**src/rtl/m_serial_halfsub.sv**
```systemverilog
// Bit-serial subtractor: a-b one bit per clock, LSB first, with final borrow.
// Optional M_SERIAL_HALFSUB_SATURATE_EN clamps diff to 0 on borrow.
module m_serial_halfsub #(
  parameter int WIDTH = 8
) (
  input  logic             clk,
  input  logic             reset_n,
  input  logic             start,
  input  logic [WIDTH-1:0] a,
  input  logic [WIDTH-1:0] b,
  output logic             ready,
  output logic             busy,
  output logic             done,
  output logic [WIDTH-1:0] diff,
  output logic             borrow
);

  localparam int CW = $clog2(WIDTH + 1);
  localparam logic [CW-1:0] LAST = CW'(WIDTH - 1);

  typedef enum logic [1:0] {
    S_IDLE,
    S_SHIFT,
    S_DONE
  } state_t;

  state_t r_state;
  state_t w_state_nxt;

  logic [WIDTH-1:0] r_sa;
  logic [WIDTH-1:0] r_sb;
  logic [WIDTH-1:0] r_res;
  logic [WIDTH-1:0] w_res_nxt;
  logic [WIDTH-1:0] w_diff_nxt;
  logic [CW-1:0]    r_cnt;
  logic             r_bw;
  logic             w_d;
  logic             w_bw_nxt;
  logic             w_accept;
  logic             w_last;

  assign w_accept = (r_state == S_IDLE) && start;
  assign w_last   = (r_state == S_SHIFT) && (r_cnt == LAST);

  assign w_d      = r_sa[0] ^ r_sb[0] ^ r_bw;
  assign w_bw_nxt = (~r_sa[0] & r_sb[0])
                  | (~(r_sa[0] ^ r_sb[0]) & r_bw);

  generate
    if (WIDTH == 1) begin : g_w1
      assign w_res_nxt = w_d;
    end else begin : g_wn
      assign w_res_nxt = {w_d, r_res[WIDTH-1:1]};
    end
  endgenerate

`ifdef M_SERIAL_HALFSUB_SATURATE_EN
  assign w_diff_nxt = w_bw_nxt ? '0 : w_res_nxt;
`else
  assign w_diff_nxt = w_res_nxt;
`endif

  always_ff @(posedge clk) begin
    if (!reset_n) begin
      r_state <= S_IDLE;
    end else begin
      r_state <= w_state_nxt;
    end
  end

  always_comb begin
    w_state_nxt = r_state;
    unique case (r_state)
      S_IDLE:  if (start) w_state_nxt = S_SHIFT;
      S_SHIFT: if (w_last) w_state_nxt = S_DONE;
      S_DONE:  w_state_nxt = S_IDLE;
      default: w_state_nxt = S_IDLE;
    endcase
  end

  // diff/borrow are loaded on the last shift edge so they are valid with done
  always_ff @(posedge clk) begin
    if (!reset_n) begin
      r_sa   <= '0;
      r_sb   <= '0;
      r_res  <= '0;
      r_cnt  <= '0;
      r_bw   <= 1'b0;
      diff   <= '0;
      borrow <= 1'b0;
    end else if (w_accept) begin
      r_sa  <= a;
      r_sb  <= b;
      r_res <= '0;
      r_cnt <= '0;
      r_bw  <= 1'b0;
    end else if (r_state == S_SHIFT) begin
      r_sa  <= r_sa >> 1;
      r_sb  <= r_sb >> 1;
      r_res <= w_res_nxt;
      r_bw  <= w_bw_nxt;
      r_cnt <= r_cnt + CW'(1);
      if (w_last) begin
        diff   <= w_diff_nxt;
        borrow <= w_bw_nxt;
      end
    end
  end

  assign ready = (r_state == S_IDLE);
  assign busy  = (r_state == S_SHIFT);
  assign done  = (r_state == S_DONE);

endmodule
```
**config.mk**
```make
export PLATFORM = ihp-sg13g2
export DESIGN_NAME = m_serial_halfsub
export DESIGN_NICKNAME = d
export VERILOG_FILES = /design/src/rtl/m_serial_halfsub.sv
export SDC_FILE = /design/constraint.sdc
export NUM_CORES = 1
export LEC_CHECK = 0
export BUFFER_PORTS_ARGS = -buffer_cell sg13g2_buf_2
export CELL_PAD_IN_SITES_DETAIL_PLACEMENT = 1
export CELL_PAD_IN_SITES_GLOBAL_PLACEMENT = 2
export CORE_MARGIN = 20
export CORE_UTILIZATION = 33
export CTS_CLUSTER_DIAMETER = 200
export DETAILED_ROUTE_END_ITERATION = 7
export PLACE_DENSITY_LB_ADDON = 0.1
export SYNTH_ARGS = -nofsm -noshare
export SYNTH_HDL_FRONTEND = slang
export SYNTH_SLANG_ARGS = --single-unit
```
**constraint.sdc**
```tcl
create_clock -name clk -period 0.8 [get_ports clk]
set_input_delay 0.08 -clock clk [delete_from_list [all_inputs] [get_ports clk]]
set_output_delay 0.08 -clock clk [all_outputs]
set_load 0.02 [all_outputs]
```
==> metrics.md, run 1 <==
| Metric | Value |
|---|---|
| Status | finished, violations left |
| Failing checks | setup timing |
| Internal Power | 3.35 mW |
| Area occupied by registers | 0.00192 mm2 |
| # DRC | 0 |
| Clock root buffer | buf_4 |
| Reg-to-reg endpoint | borrow$_SDFFE_PN0P_ |
| DP Area | 0.00402 mm2 |
| Ports | 31 |
| Largest cells by area after synthesis | dfrbpq_1 60%, nand2_1 9.8%, a21oi_1 9.7%, a22oi_1 5.1%, nand2b_1 2.6% |
| Reg2Reg Depth | 6 |
| Yosys top cell area share | 0.600 |
| Via count | 1510 |
| Via density | 5.05 |
| Ratio of cells with drive above 1 in the final layout | 0.328 |
| Max-cap viol count | 0 |
| Tap cells | 0 |
| TritonCTS clock tree | built |
| Multi-input gate area | 0.00125 mm2 |
| Post-Route WL | 6.28 mm |
| Leading area contributor after synthesis | dfrbpq_1 |
| Final setup margin | -0.139 ns |
| Hold Path End | r_sb[7]$_SDFFE_PN0P_ |
| CP required | 0.91 ns |
| Combinational Power Share | 0.089 |
| GP Congestion | 0.490 |
| Die Wd | 138 um |
| Netlist cell types | 21 |
| Syn avg cell area | 17.5 um2 |
| Max IR drop VDD | 0.00864 V |
| Final setup viols | 37 |
| Largest net degree at the start of global routing | 9 |
| Hold Path Stages | 3 |
| CP max stage cell | dfrbpq_2 |
| Metal3 wire length | 2.73 mm |
| Die H | 138 um |
| Rel. slew slack | 0.929 |
| RSZ-0062 raised after global routing | yes |
| Switching Fraction | 0.168 |
| Gate Count Post-Synth | 182 |
| Top Layer Used | Metal4 |
| Total power density per cell area | 895 mW/mm2 |
| Iter 0 DRT Violations | 62 |
| Detail Route Antenna Nets | 0 |
| Reg clk slew, reported paths | 0.04 ns |
| DRT Pass-1 Iters | 4 |
| Fin Setup TNS | -2.75 ns |
| Slew @ Worst Pin | 0.177 ns |
| Min-delay src | b[7] |
| Antenna cells | 0 |
| Worst-Skew Late Latency | 0.23 ns |
| Worst min-delay path class | in -> reg |
| Total grt overflow | 0 |
| Number of hold buffers added after CTS | 0 |
| Synthesized area | 0.00318 mm2 |
| Fin crit share | 1.17 |
| YS warnings | 1 |
| F_max | 1.07 GHz |
| Row count | 25 |
| Register area share after synthesis | 0.600 |
| Sequential cell fraction of total power | 0.679 |
| Die ar. | 0.0191 mm2 |
| Port Buf Inserts | 30 |
| CTS buffer count | 9 |
| Fillers | 637 |
| H-tree Lvls | 3 |
| Class of the most critical setup path | reg -> reg |
| CP cell instances | nand3_1 > nor3_2 > buf_2 > buf_8 > or2_2 > and3_1 |
| #FFs+latches synth | 39 |
| Initial antenna violation count | 0 |
| Reg-to-Reg Start | r_cnt[0]$_SDFFE_PP0P_ |
| Minimum clock period | 0.939 ns |
| R2R Setup Slk | -0.14 ns |
| Gr usage total | 0.0474 |
| Metal4 routed WL | 8 um |
| Clock sinks | 39 |
| Delay of the slowest critical-path stage | 0.19 ns |
| Clk buf depth | 2 |
| Starting density of the core | 0.344 |
| Length of routed wiring on Metal2 | 3.54 mm |
| Slew Limit Fails | 0 |
| Most frequent cell after synthesis | nand2_1 |
| Hold Vio Cnt, Final | 0 |
| Vias in the first global route | 1686 |
| Post-synth top cells | 43 x nand2_1, 39 x dfrbpq_1, 34 x a21oi_1 |
| Final HPWL DP | 4.78 mm |
| Leak pwr | 296 nW |
| Sw Pwr | 0.676 mW |
| CORE AREA | 0.00925 mm2 |
| Critical path fanouts, max | 5 |
| Clk_skew | 0.00605 ns |
| Final Cell Area | 0.00451 mm2 |
| Clk network pwr share | 0.233 |
| Critical Path End Type | register |
| Top FF cell, synth | dfrbpq_1 |
| Layout overhead on the synthesized area | 41.5% |
| First-pass GRT wire length | 10.1 mm |
| Final net count | 315 |
| Max-fanout violation count | 0 |
| Critical path startpoint category | register |
| Arr. time, crit path | 1.05 ns |
| DR WL/cell | 21.0 um |
## flip-flops by register name, summed over array words and instances (netlist names)
signal,flops
r_state,2
r_sb,8
r_sa,8
r_res,7
diff,8
borrow,1
r_cnt,4
r_bw,1
## routing by layer
| metal | vias to the layer above | global-route usage |
|---|---|---|
| Metal1 | 843 | - |
| Metal2 | 663 | 0.122 |
| Metal3 | 4 | 0.0735 |
| Metal4 | 0 | 0 |
| Metal5 | - | 0 |
## final cells by class
type	count	share of cell area
clock buffer	13	0.0354
clock inverter	1	0.00121
timing repair buffer	76	0.188
sequential	39	0.426
tie	39	0.0628
multi-input combinational	127	0.278
inverter	4	0.00805
## logic make-up (layout without fill, tap and decap cells)
kind of cell              after synthesis  after routing  share of synthesized area
other                                   1             39                    0.00228
buffers and inverters                  15             94                     0.0410
xor gates and xnor gates                5              5                     0.0228
AOI/OAI and AO/OA                      52             52                      0.158
and+or+nand+nor                        70             70                      0.176
DFF                                    39             39                      0.600
## worst max path at each step
stage                                  from               endpoint  slack (ns)  cells past startpoint
floorplan             r_cnt[2]$_SDFFE_PP0P_    borrow$_SDFFE_PN0P_       -0.11                      5
global placement      r_cnt[1]$_SDFFE_PP0P_   diff[5]$_SDFFE_PN0P_       -0.13                      6
detailed placement  r_state[1]$_SDFFE_PN0P_  r_cnt[2]$_SDFFE_PP0P_       -0.15                      6
CTS                 r_state[1]$_SDFFE_PN0P_                   busy       -0.15                      4
global route          r_cnt[1]$_SDFFE_PP0P_    borrow$_SDFFE_PN0P_       -0.20                      6
finish                r_cnt[0]$_SDFFE_PP0P_    borrow$_SDFFE_PN0P_       -0.14                      6
## critical path: cells and delay by family (launching register included)
kind | cells | cell delay (ns)
flops | 1 | 0.19
simple gates | 4 | 0.46
buf+inv | 2 | 0.19
## what timing repair did
action / CTS / global route
setup buffers: 6 / 2
endpoints found under the setup margin: 42 / 42
gates resized for setup: 31 / 18
pin swaps: 11 / 6
hold endpoints to repair: 0 / 0
## cell usage in the layout (no fill, tap or decap), drive strengths merged
cell     n
a21o     1
xor2     2
nor3     1
xnor2    3
dfrbpq  39
nor2     6
nand3    6
nand2b   9
nor2b    1
inv      5
a21oi   34
o21ai    2
tiehi   39
and3     1
a22oi   15
buf     89
and2     1
or2      2
nand2   43
## power by group through the flow
stage | Combinational [mW] | Clock (mW) | Sequential (mW)
6_report | 0.357 | 0.937 | 2.74
3_5_place_dp | 0.303 | 0 | 2.77
5_1_grt | 0.399 | 1.05 | 2.74
2_1_floorplan | 0.195 | 0 | 2.76
4_1_cts | 0.348 | 0.977 | 2.73
3_3_place_gp | 0.302 | 0 | 2.77
## per-stage QoR
step           total power, mW  utilization  hold WS [ns]  cells  setup WS, ns
2_1_floorplan             2.96            -         0.170    220        -0.107
3_3_place_gp              3.07        0.435         0.253    278        -0.128
3_5_place_dp              3.07        0.435         0.260    278        -0.155
4_1_cts                   4.06        0.474        0.0189    297        -0.148
5_1_grt                   4.19        0.487        0.0207    299        -0.198
6_report                  4.03        0.487        0.0265    299        -0.139
(Power assumes the default switching activity.)
==> inputs of run 2 (changes only) <==
- RECOVER_POWER: not set -> 25
==> metrics.md, run 2 (same netlist as run 1, synthesis figures left out) <==
| Metric | Value |
|---|---|
| Clk buf depth | 2 (unchanged) |
| Via count | 1509 (-0.066%) |
| First-pass GRT wire length | 10.1 mm (unchanged) |
| Slew @ Worst Pin | 0.178 ns (+0.000914 ns) |
| Via density | 5.05 (about the same) |
| Minimum clock period | 0.939 ns (-0.00000100 ns) |
| Sequential cell fraction of total power | 0.679 (about the same) |
| Hold Vio Cnt, Final | 0 (unchanged) |
| Clock sinks | 39 (unchanged) |
| Hold Path End | r_sb[7]$_SDFFE_PN0P_ |
| Biggest regs | diff: 8 flops, r_sa: 8 flops, r_sb: 8 flops |
| Rel. slew slack | 0.929 (about the same) |
| Worst-Skew Late Latency | 0.23 ns (about the same) |
| Detail Route Antenna Nets | 0 (unchanged) |
| Ratio of cells with drive above 1 in the final layout | 0.321 (-0.00669) |
| CP required | 0.91 ns (about the same) |
| DP Cell Count | 278 (unchanged) |
| DRT Pass-1 Iters | 4 (unchanged) |
| Highest-count cells in the layout ignoring fill and taps | 39 x tiehi, 35 x dfrbpq_1, 35 x buf_2 |
| Hold slack | 0.0265 ns (-0.00000210 ns) |
| Sw Pwr | 0.677 mW (about the same) |
| Final setup viols | 37 (unchanged) |
| Layout overhead on the synthesized area | 41.4% (about the same) |
| Reg-to-reg endpoint | borrow$_SDFFE_PN0P_ |
| Initial antenna violation count | 0 (unchanged) |
| Area occupied by registers | 0.00192 mm2 (unchanged) |
| Fin Setup TNS | -2.74 ns (+0.00284 ns) |
| Clk network pwr share | 0.233 (about the same) |
| Slew Limit Fails | 0 (unchanged) |
| Worst min-delay path class | in -> reg |
| Post-Route WL | 6.27 mm (about the same) |
| Die H | 138 um (unchanged) |
| Total power density per cell area | 896 mW/mm2 (about the same) |
| Total grt overflow | 0 (unchanged) |
| Die ar. | 0.0191 mm2 (unchanged) |
| Row count | 25 (unchanged) |
| Arr. time, crit path | 1.05 ns (about the same) |
| Failing checks | setup timing |
| Tap cells | 0 (unchanged) |
| Starting density of the core | 0.344 (unchanged) |
| Gr usage total | 0.0474 (unchanged) |
| Hold Path Stages | 3 (unchanged) |
| Clock root buffer | buf_4 |
| GP Congestion | 0.490 (unchanged) |
| Max IR drop VDD | 0.00864 V (unchanged) |
| Max-fanout violation count | 0 (unchanged) |
| Vias in the first global route | 1686 (unchanged) |
| F_max | 1.07 GHz (unchanged) |
| Commonest non-fill, non-tap cell in the layout | tiehi |
| Iter 0 DRT Violations | 62 (unchanged) |
| Port Buf Inserts | 30 (unchanged) |
| # DRC | 0 (unchanged) |
| Status | finished, violations left |
| DR WL/cell | 21.0 um (about the same) |
| Final setup margin | -0.139 ns (+0.00000100 ns) |
| Leak pwr | 296 nW (about the same) |
| Combinational Power Share | 0.089 (about the same) |
| Reg2Reg Depth | 6 (unchanged) |
| Class of the most critical setup path | reg -> reg |
| Final Instance Count excl. Fillers | 299 (unchanged) |
| Final net count | 315 (unchanged) |
| Clk_skew | 0.00604 ns (-0.00000108 ns) |
| Internal Power | 3.35 mW (unchanged) |
| Reg clk slew, reported paths | 0.04 ns (about the same) |
| Critical path fanouts, max | 5 (unchanged) |
| DP Area | 0.00402 mm2 (unchanged) |
| Max-cap viol count | 0 (unchanged) |
| RSZ-0062 raised after global routing | yes |
| Fillers | 637 (unchanged) |
| Final HPWL DP | 4.78 mm (unchanged) |
| Switching Fraction | 0.168 (about the same) |
| Critical Path End Type | register |
| Critical path startpoint category | register |
| Post-Place Worst Slack | -0.155 ns (unchanged) |
| Final Cell Area | 0.00450 mm2 (about the same) |
| R2R Setup Slk | -0.14 ns (about the same) |
| Ports | 31 (unchanged) |
| Largest net degree at the start of global routing | 9 (unchanged) |
| Fin crit share | 1.17 (about the same) |
| Min-delay src | b[7] |
| H-tree Lvls | 3 (unchanged) |
| CORE AREA | 0.00925 mm2 (unchanged) |
| Die Wd | 138 um (unchanged) |
| TritonCTS clock tree | built |
| Antenna cells | 0 (unchanged) |
| Pwr Total | 4.03 mW (about the same) |
| Reg-to-Reg Start | r_cnt[0]$_SDFFE_PP0P_ |
| CTS buffer count | 9 (unchanged) |
| Final Util | 0.486 (about the same) |
| Multi-input gate area | 0.00125 mm2 (unchanged) |
[run 2: cell types whose count changed in the layout (fill, tap and decap cells not counted)]
cell	before	now
buf_1	28	30
buf_2	37	35
[run 2: cell type report]
cell class | instances | area share
sequential | 39 | 0.426
clock inverter | 1 | 0.00121
timing repair buffer | 76 | 0.188
tie | 39 | 0.0629
clock buffer | 13 | 0.0355
multi-input combinational | 127 | 0.279
inverter | 4 | 0.00806
[run 2: critical path: stages, from the launching register on]
cell	delay, ns
dfrbpq_2	0.19
nand3_1	0.13
nor3_2	0.14
buf_2	0.11
buf_8	0.08
or2_2	0.08
and3_1	0.11
[run 2: metal layers]
metal,routed length (um),vias up,track usage
Metal2,3540,662,0.122
Metal1,-,843,-
Metal4,8,0,0
Metal5,0,-,0
Metal3,2730,4,0.0735
[run 2: timing repair]
| action | CTS | global route |
|---|---|---|
| hold buffers | 0 | 0 |
| resized for setup | 31 | 18 |
| pin swaps | 11 | 6 |
| setup buffers | 6 | 2 |
| endpoints found under the setup margin | 42 | 42 |
[run 2: worst max path at each step]
stage | startpoint | slack, ns | endpoint
3_5_place_dp | r_state[1]$_SDFFE_PN0P_ | -0.15 | r_cnt[2]$_SDFFE_PP0P_
2_1_floorplan | r_cnt[2]$_SDFFE_PP0P_ | -0.11 | borrow$_SDFFE_PN0P_
3_3_place_gp | r_cnt[1]$_SDFFE_PP0P_ | -0.13 | diff[5]$_SDFFE_PN0P_
6_report | r_cnt[0]$_SDFFE_PP0P_ | -0.14 | borrow$_SDFFE_PN0P_
5_1_grt | r_cnt[1]$_SDFFE_PP0P_ | -0.20 | borrow$_SDFFE_PN0P_
4_1_cts | r_state[1]$_SDFFE_PN0P_ | -0.15 | busy
[run 2: power by group through the flow]
stage                     clock network [mW]  registers (mW)  logic [mW]
final                                  0.938            2.74       0.357
after detailed placement                   0            2.77       0.303
after floorplan                            0            2.76       0.195
after global routing                    1.05            2.74       0.399
after CTS                              0.977            2.73       0.348
after global placement                     0            2.77       0.302
==> inputs of run 3 (changes only) <==
==> constraint.sdc (replaced) <==
create_clock -name clk -period 0.8 [get_ports clk]
set_input_delay 0.24 -clock clk [delete_from_list [all_inputs] [get_ports clk]]
set_output_delay 0.24 -clock clk [all_outputs]
set_load 0.02 [all_outputs]
==> metrics.md, run 3 (same netlist as run 1, synthesis figures left out) <==
| Metric | Value |
|---|---|
| DR WL/cell | 22.1 um (+5.4%) |
| Ratio of cells with drive above 1 in the final layout | 0.380 (+0.0589) |
| Minimum clock period | 0.984 ns (+0.0446 ns) |
| Hold Vio Cnt, Final | 0 (unchanged) |
| Reg-to-Reg Start | r_state[1]$_SDFFE_PN0P_ |
| Critical path startpoint category | register |
| Min-delay src | b[7] |
| Fin Setup TNS | -4.99 ns (-2.24 ns) |
| Via density | 5.04 (-0.20%) |
| Area occupied by registers | 0.00192 mm2 (+0.28%) |
| R2R Setup Slk | -0.18 ns (-0.04 ns) |
| Largest net degree at the start of global routing | 9 (unchanged) |
| Row count | 25 (unchanged) |
| Worst min-delay path class | in -> reg |
| Hold Path End | r_sb[7]$_SDFFE_PN0P_ |
| H-tree Lvls | 3 (unchanged) |
| Final net count | 316 (+0.32%) |
| Status | finished, violations left |
| GP Congestion | 0.488 (-0.39%) |
| Die H | 138 um (unchanged) |
| Fillers | 627 (-1.6%) |
| Fin crit share | 1.23 (+0.0557) |
| Highest-count cells in the layout ignoring fill and taps | 39 x tiehi, 36 x buf_2, 32 x dfrbpq_1 |
| Critical Path End Type | register |
| Final setup viols | 42 (+14%) |
| DP Area | 0.00407 mm2 (+1.0%) |
| Arr. time, crit path | 1.09 ns (+0.04 ns) |
| Ports | 31 (unchanged) |
| Total power density per cell area | 873 mW/mm2 (-2.5%) |
| RSZ-0062 raised after global routing | yes |
| Tap cells | 0 (unchanged) |
| Initial antenna violation count | 0 (unchanged) |
| Max-cap viol count | 0 (unchanged) |
| Commonest non-fill, non-tap cell in the layout | tiehi |
| CTS buffer count | 9 (unchanged) |
| Final HPWL DP | 4.80 mm (+0.44%) |
| Starting density of the core | 0.344 (unchanged) |
| Metal3 wire length | 2.76 mm (+1.2%) |
| Biggest regs | diff: 8 flops, r_sa: 8 flops, r_sb: 8 flops |
| Vias in the first global route | 1671 (-0.89%) |
| Via count | 1511 (+0.13%) |
| Gr usage total | 0.0496 (+0.00220) |
| Clock sinks | 39 (unchanged) |
| First-pass GRT wire length | 10.4 mm (+3.1%) |
| Die ar. | 0.0191 mm2 (unchanged) |
| Length of routed wiring on Metal2 | 3.86 mm (+9.0%) |
| CP required | 0.91 ns (about the same) |
| Antenna cells | 0 (unchanged) |
| Clk buf depth | 2 (unchanged) |
| Reg-to-reg endpoint | diff[0]$_SDFFE_PN0P_ |
| Slew Limit Fails | 0 (unchanged) |
| CORE AREA | 0.00925 mm2 (unchanged) |
| Iter 0 DRT Violations | 68 (+9.7%) |
| Reg2Reg Depth | 7 (+1) |
| Max-fanout violation count | 0 (unchanged) |
| Critical path fanouts, max | 8 (+3) |
| Failing checks | setup timing |
| Clk_skew | 0.00657 ns (+0.000523 ns) |
| Final Cell Area | 0.00470 mm2 (+4.4%) |
| Clock root buffer | buf_4 |
| Worst-Skew Late Latency | 0.23 ns (about the same) |
| Pwr Total | 4.10 mW (+1.8%) |
| Post-Route WL | 6.64 mm (+5.8%) |
| Die Wd | 138 um (unchanged) |
| # DRC | 0 (unchanged) |
| Reg clk slew, reported paths | 0.04 ns (about the same) |
| Rel. slew slack | 0.941 (+0.0123) |
| Leak pwr | 289 nW (-2.3%) |
| Detail Route Antenna Nets | 0 (unchanged) |
| Top Layer Used | Metal4 |
| Slew @ Worst Pin | 0.147 ns (-0.0308 ns) |
| Metal4 routed WL | 19 um (+140%) |
| Total grt overflow | 0 (unchanged) |
| Class of the most critical setup path | reg -> reg |
| Layout overhead on the synthesized area | 47.6% |
| Post-Place Worst Slack | -0.161 ns (-0.00599 ns) |
| Max IR drop VDD | 0.0133 V (+54%) |
| DRT Pass-1 Iters | 4 (unchanged) |
| TritonCTS clock tree | built |
| Multi-input gate area | 0.00128 mm2 (+2.2%) |
| Final setup margin | -0.184 ns (-0.0446 ns) |
| F_max | 1.02 GHz (-4.5%) |
| Port Buf Inserts | 30 (unchanged) |
| Hold Path Stages | 3 (unchanged) |
## run 3: metrics by stage
step | cells | hold slack, ns | util
2_1_floorplan | 220 | 0.273 | -
3_3_place_gp | 278 | 0.288 | 0.439
5_1_grt | 300 | 0.162 | 0.508
4_1_cts | 299 | 0.176 | 0.483
3_5_place_dp | 278 | 0.292 | 0.439
6_report | 300 | 0.186 | 0.508
## run 3: repair_timing
action / 4_1_cts / 5_1_grt
resized for setup: 32 / 36
endpoints found under the setup margin: 42 / 47
hold buffers: 0 / 0
pin swaps: 8 / 12
setup buffers: 8 / 2
## run 3: final cells by class
type | instances | area share
clock buffer | 13 | 0.0340
clock inverter | 1 | 0.00116
inverter | 4 | 0.00541
multi-input combinational | 127 | 0.273
sequential | 39 | 0.409
tie | 39 | 0.0602
timing repair buffer | 77 | 0.217
## run 3: power by group
| part | internal, mW | total [mW] | switching [mW] |
|---|---|---|---|
| combinational | 0.211 | 0.420 | 0.209 |
| clock | 0.472 | 0.944 | 0.472 |
| sequential | 2.71 | 2.74 | 0.0267 |
## run 3: layer usage
| layer | vias up | GRT usage |
|---|---|---|
| Metal1 | 841 | - |
| Metal2 | 660 | 0.130 |
| Metal3 | 10 | 0.0755 |
| Metal4 | 0 | 0 |
| Metal5 | - | 0 |
## run 3: worst max-delay path by stage
stage,startpoint,cells after the start,to,slack [ns]
global placement,r_state[1]$_SDFFE_PN0P_,6,r_cnt[2]$_SDFFE_PP0P_,-0.13
CTS,r_state[1]$_SDFFE_PN0P_,4,busy,-0.18
floorplan,r_cnt[2]$_SDFFE_PP0P_,5,borrow$_SDFFE_PN0P_,-0.11
finish,r_state[1]$_SDFFE_PN0P_,7,diff[0]$_SDFFE_PN0P_,-0.18
global route,r_state[1]$_SDFFE_PN0P_,7,diff[0]$_SDFFE_PN0P_,-0.24
detailed placement,r_state[1]$_SDFFE_PN0P_,6,r_cnt[2]$_SDFFE_PP0P_,-0.16
## run 3: critical path: stages, from the launching register on
cell	delay, ns
dfrbpq_2	0.19
nand2b_2	0.12
buf_2	0.09
nor3_2	0.13
buf_8	0.13
buf_8	0.08
nand2b_1	0.07
a21oi_1	0.06
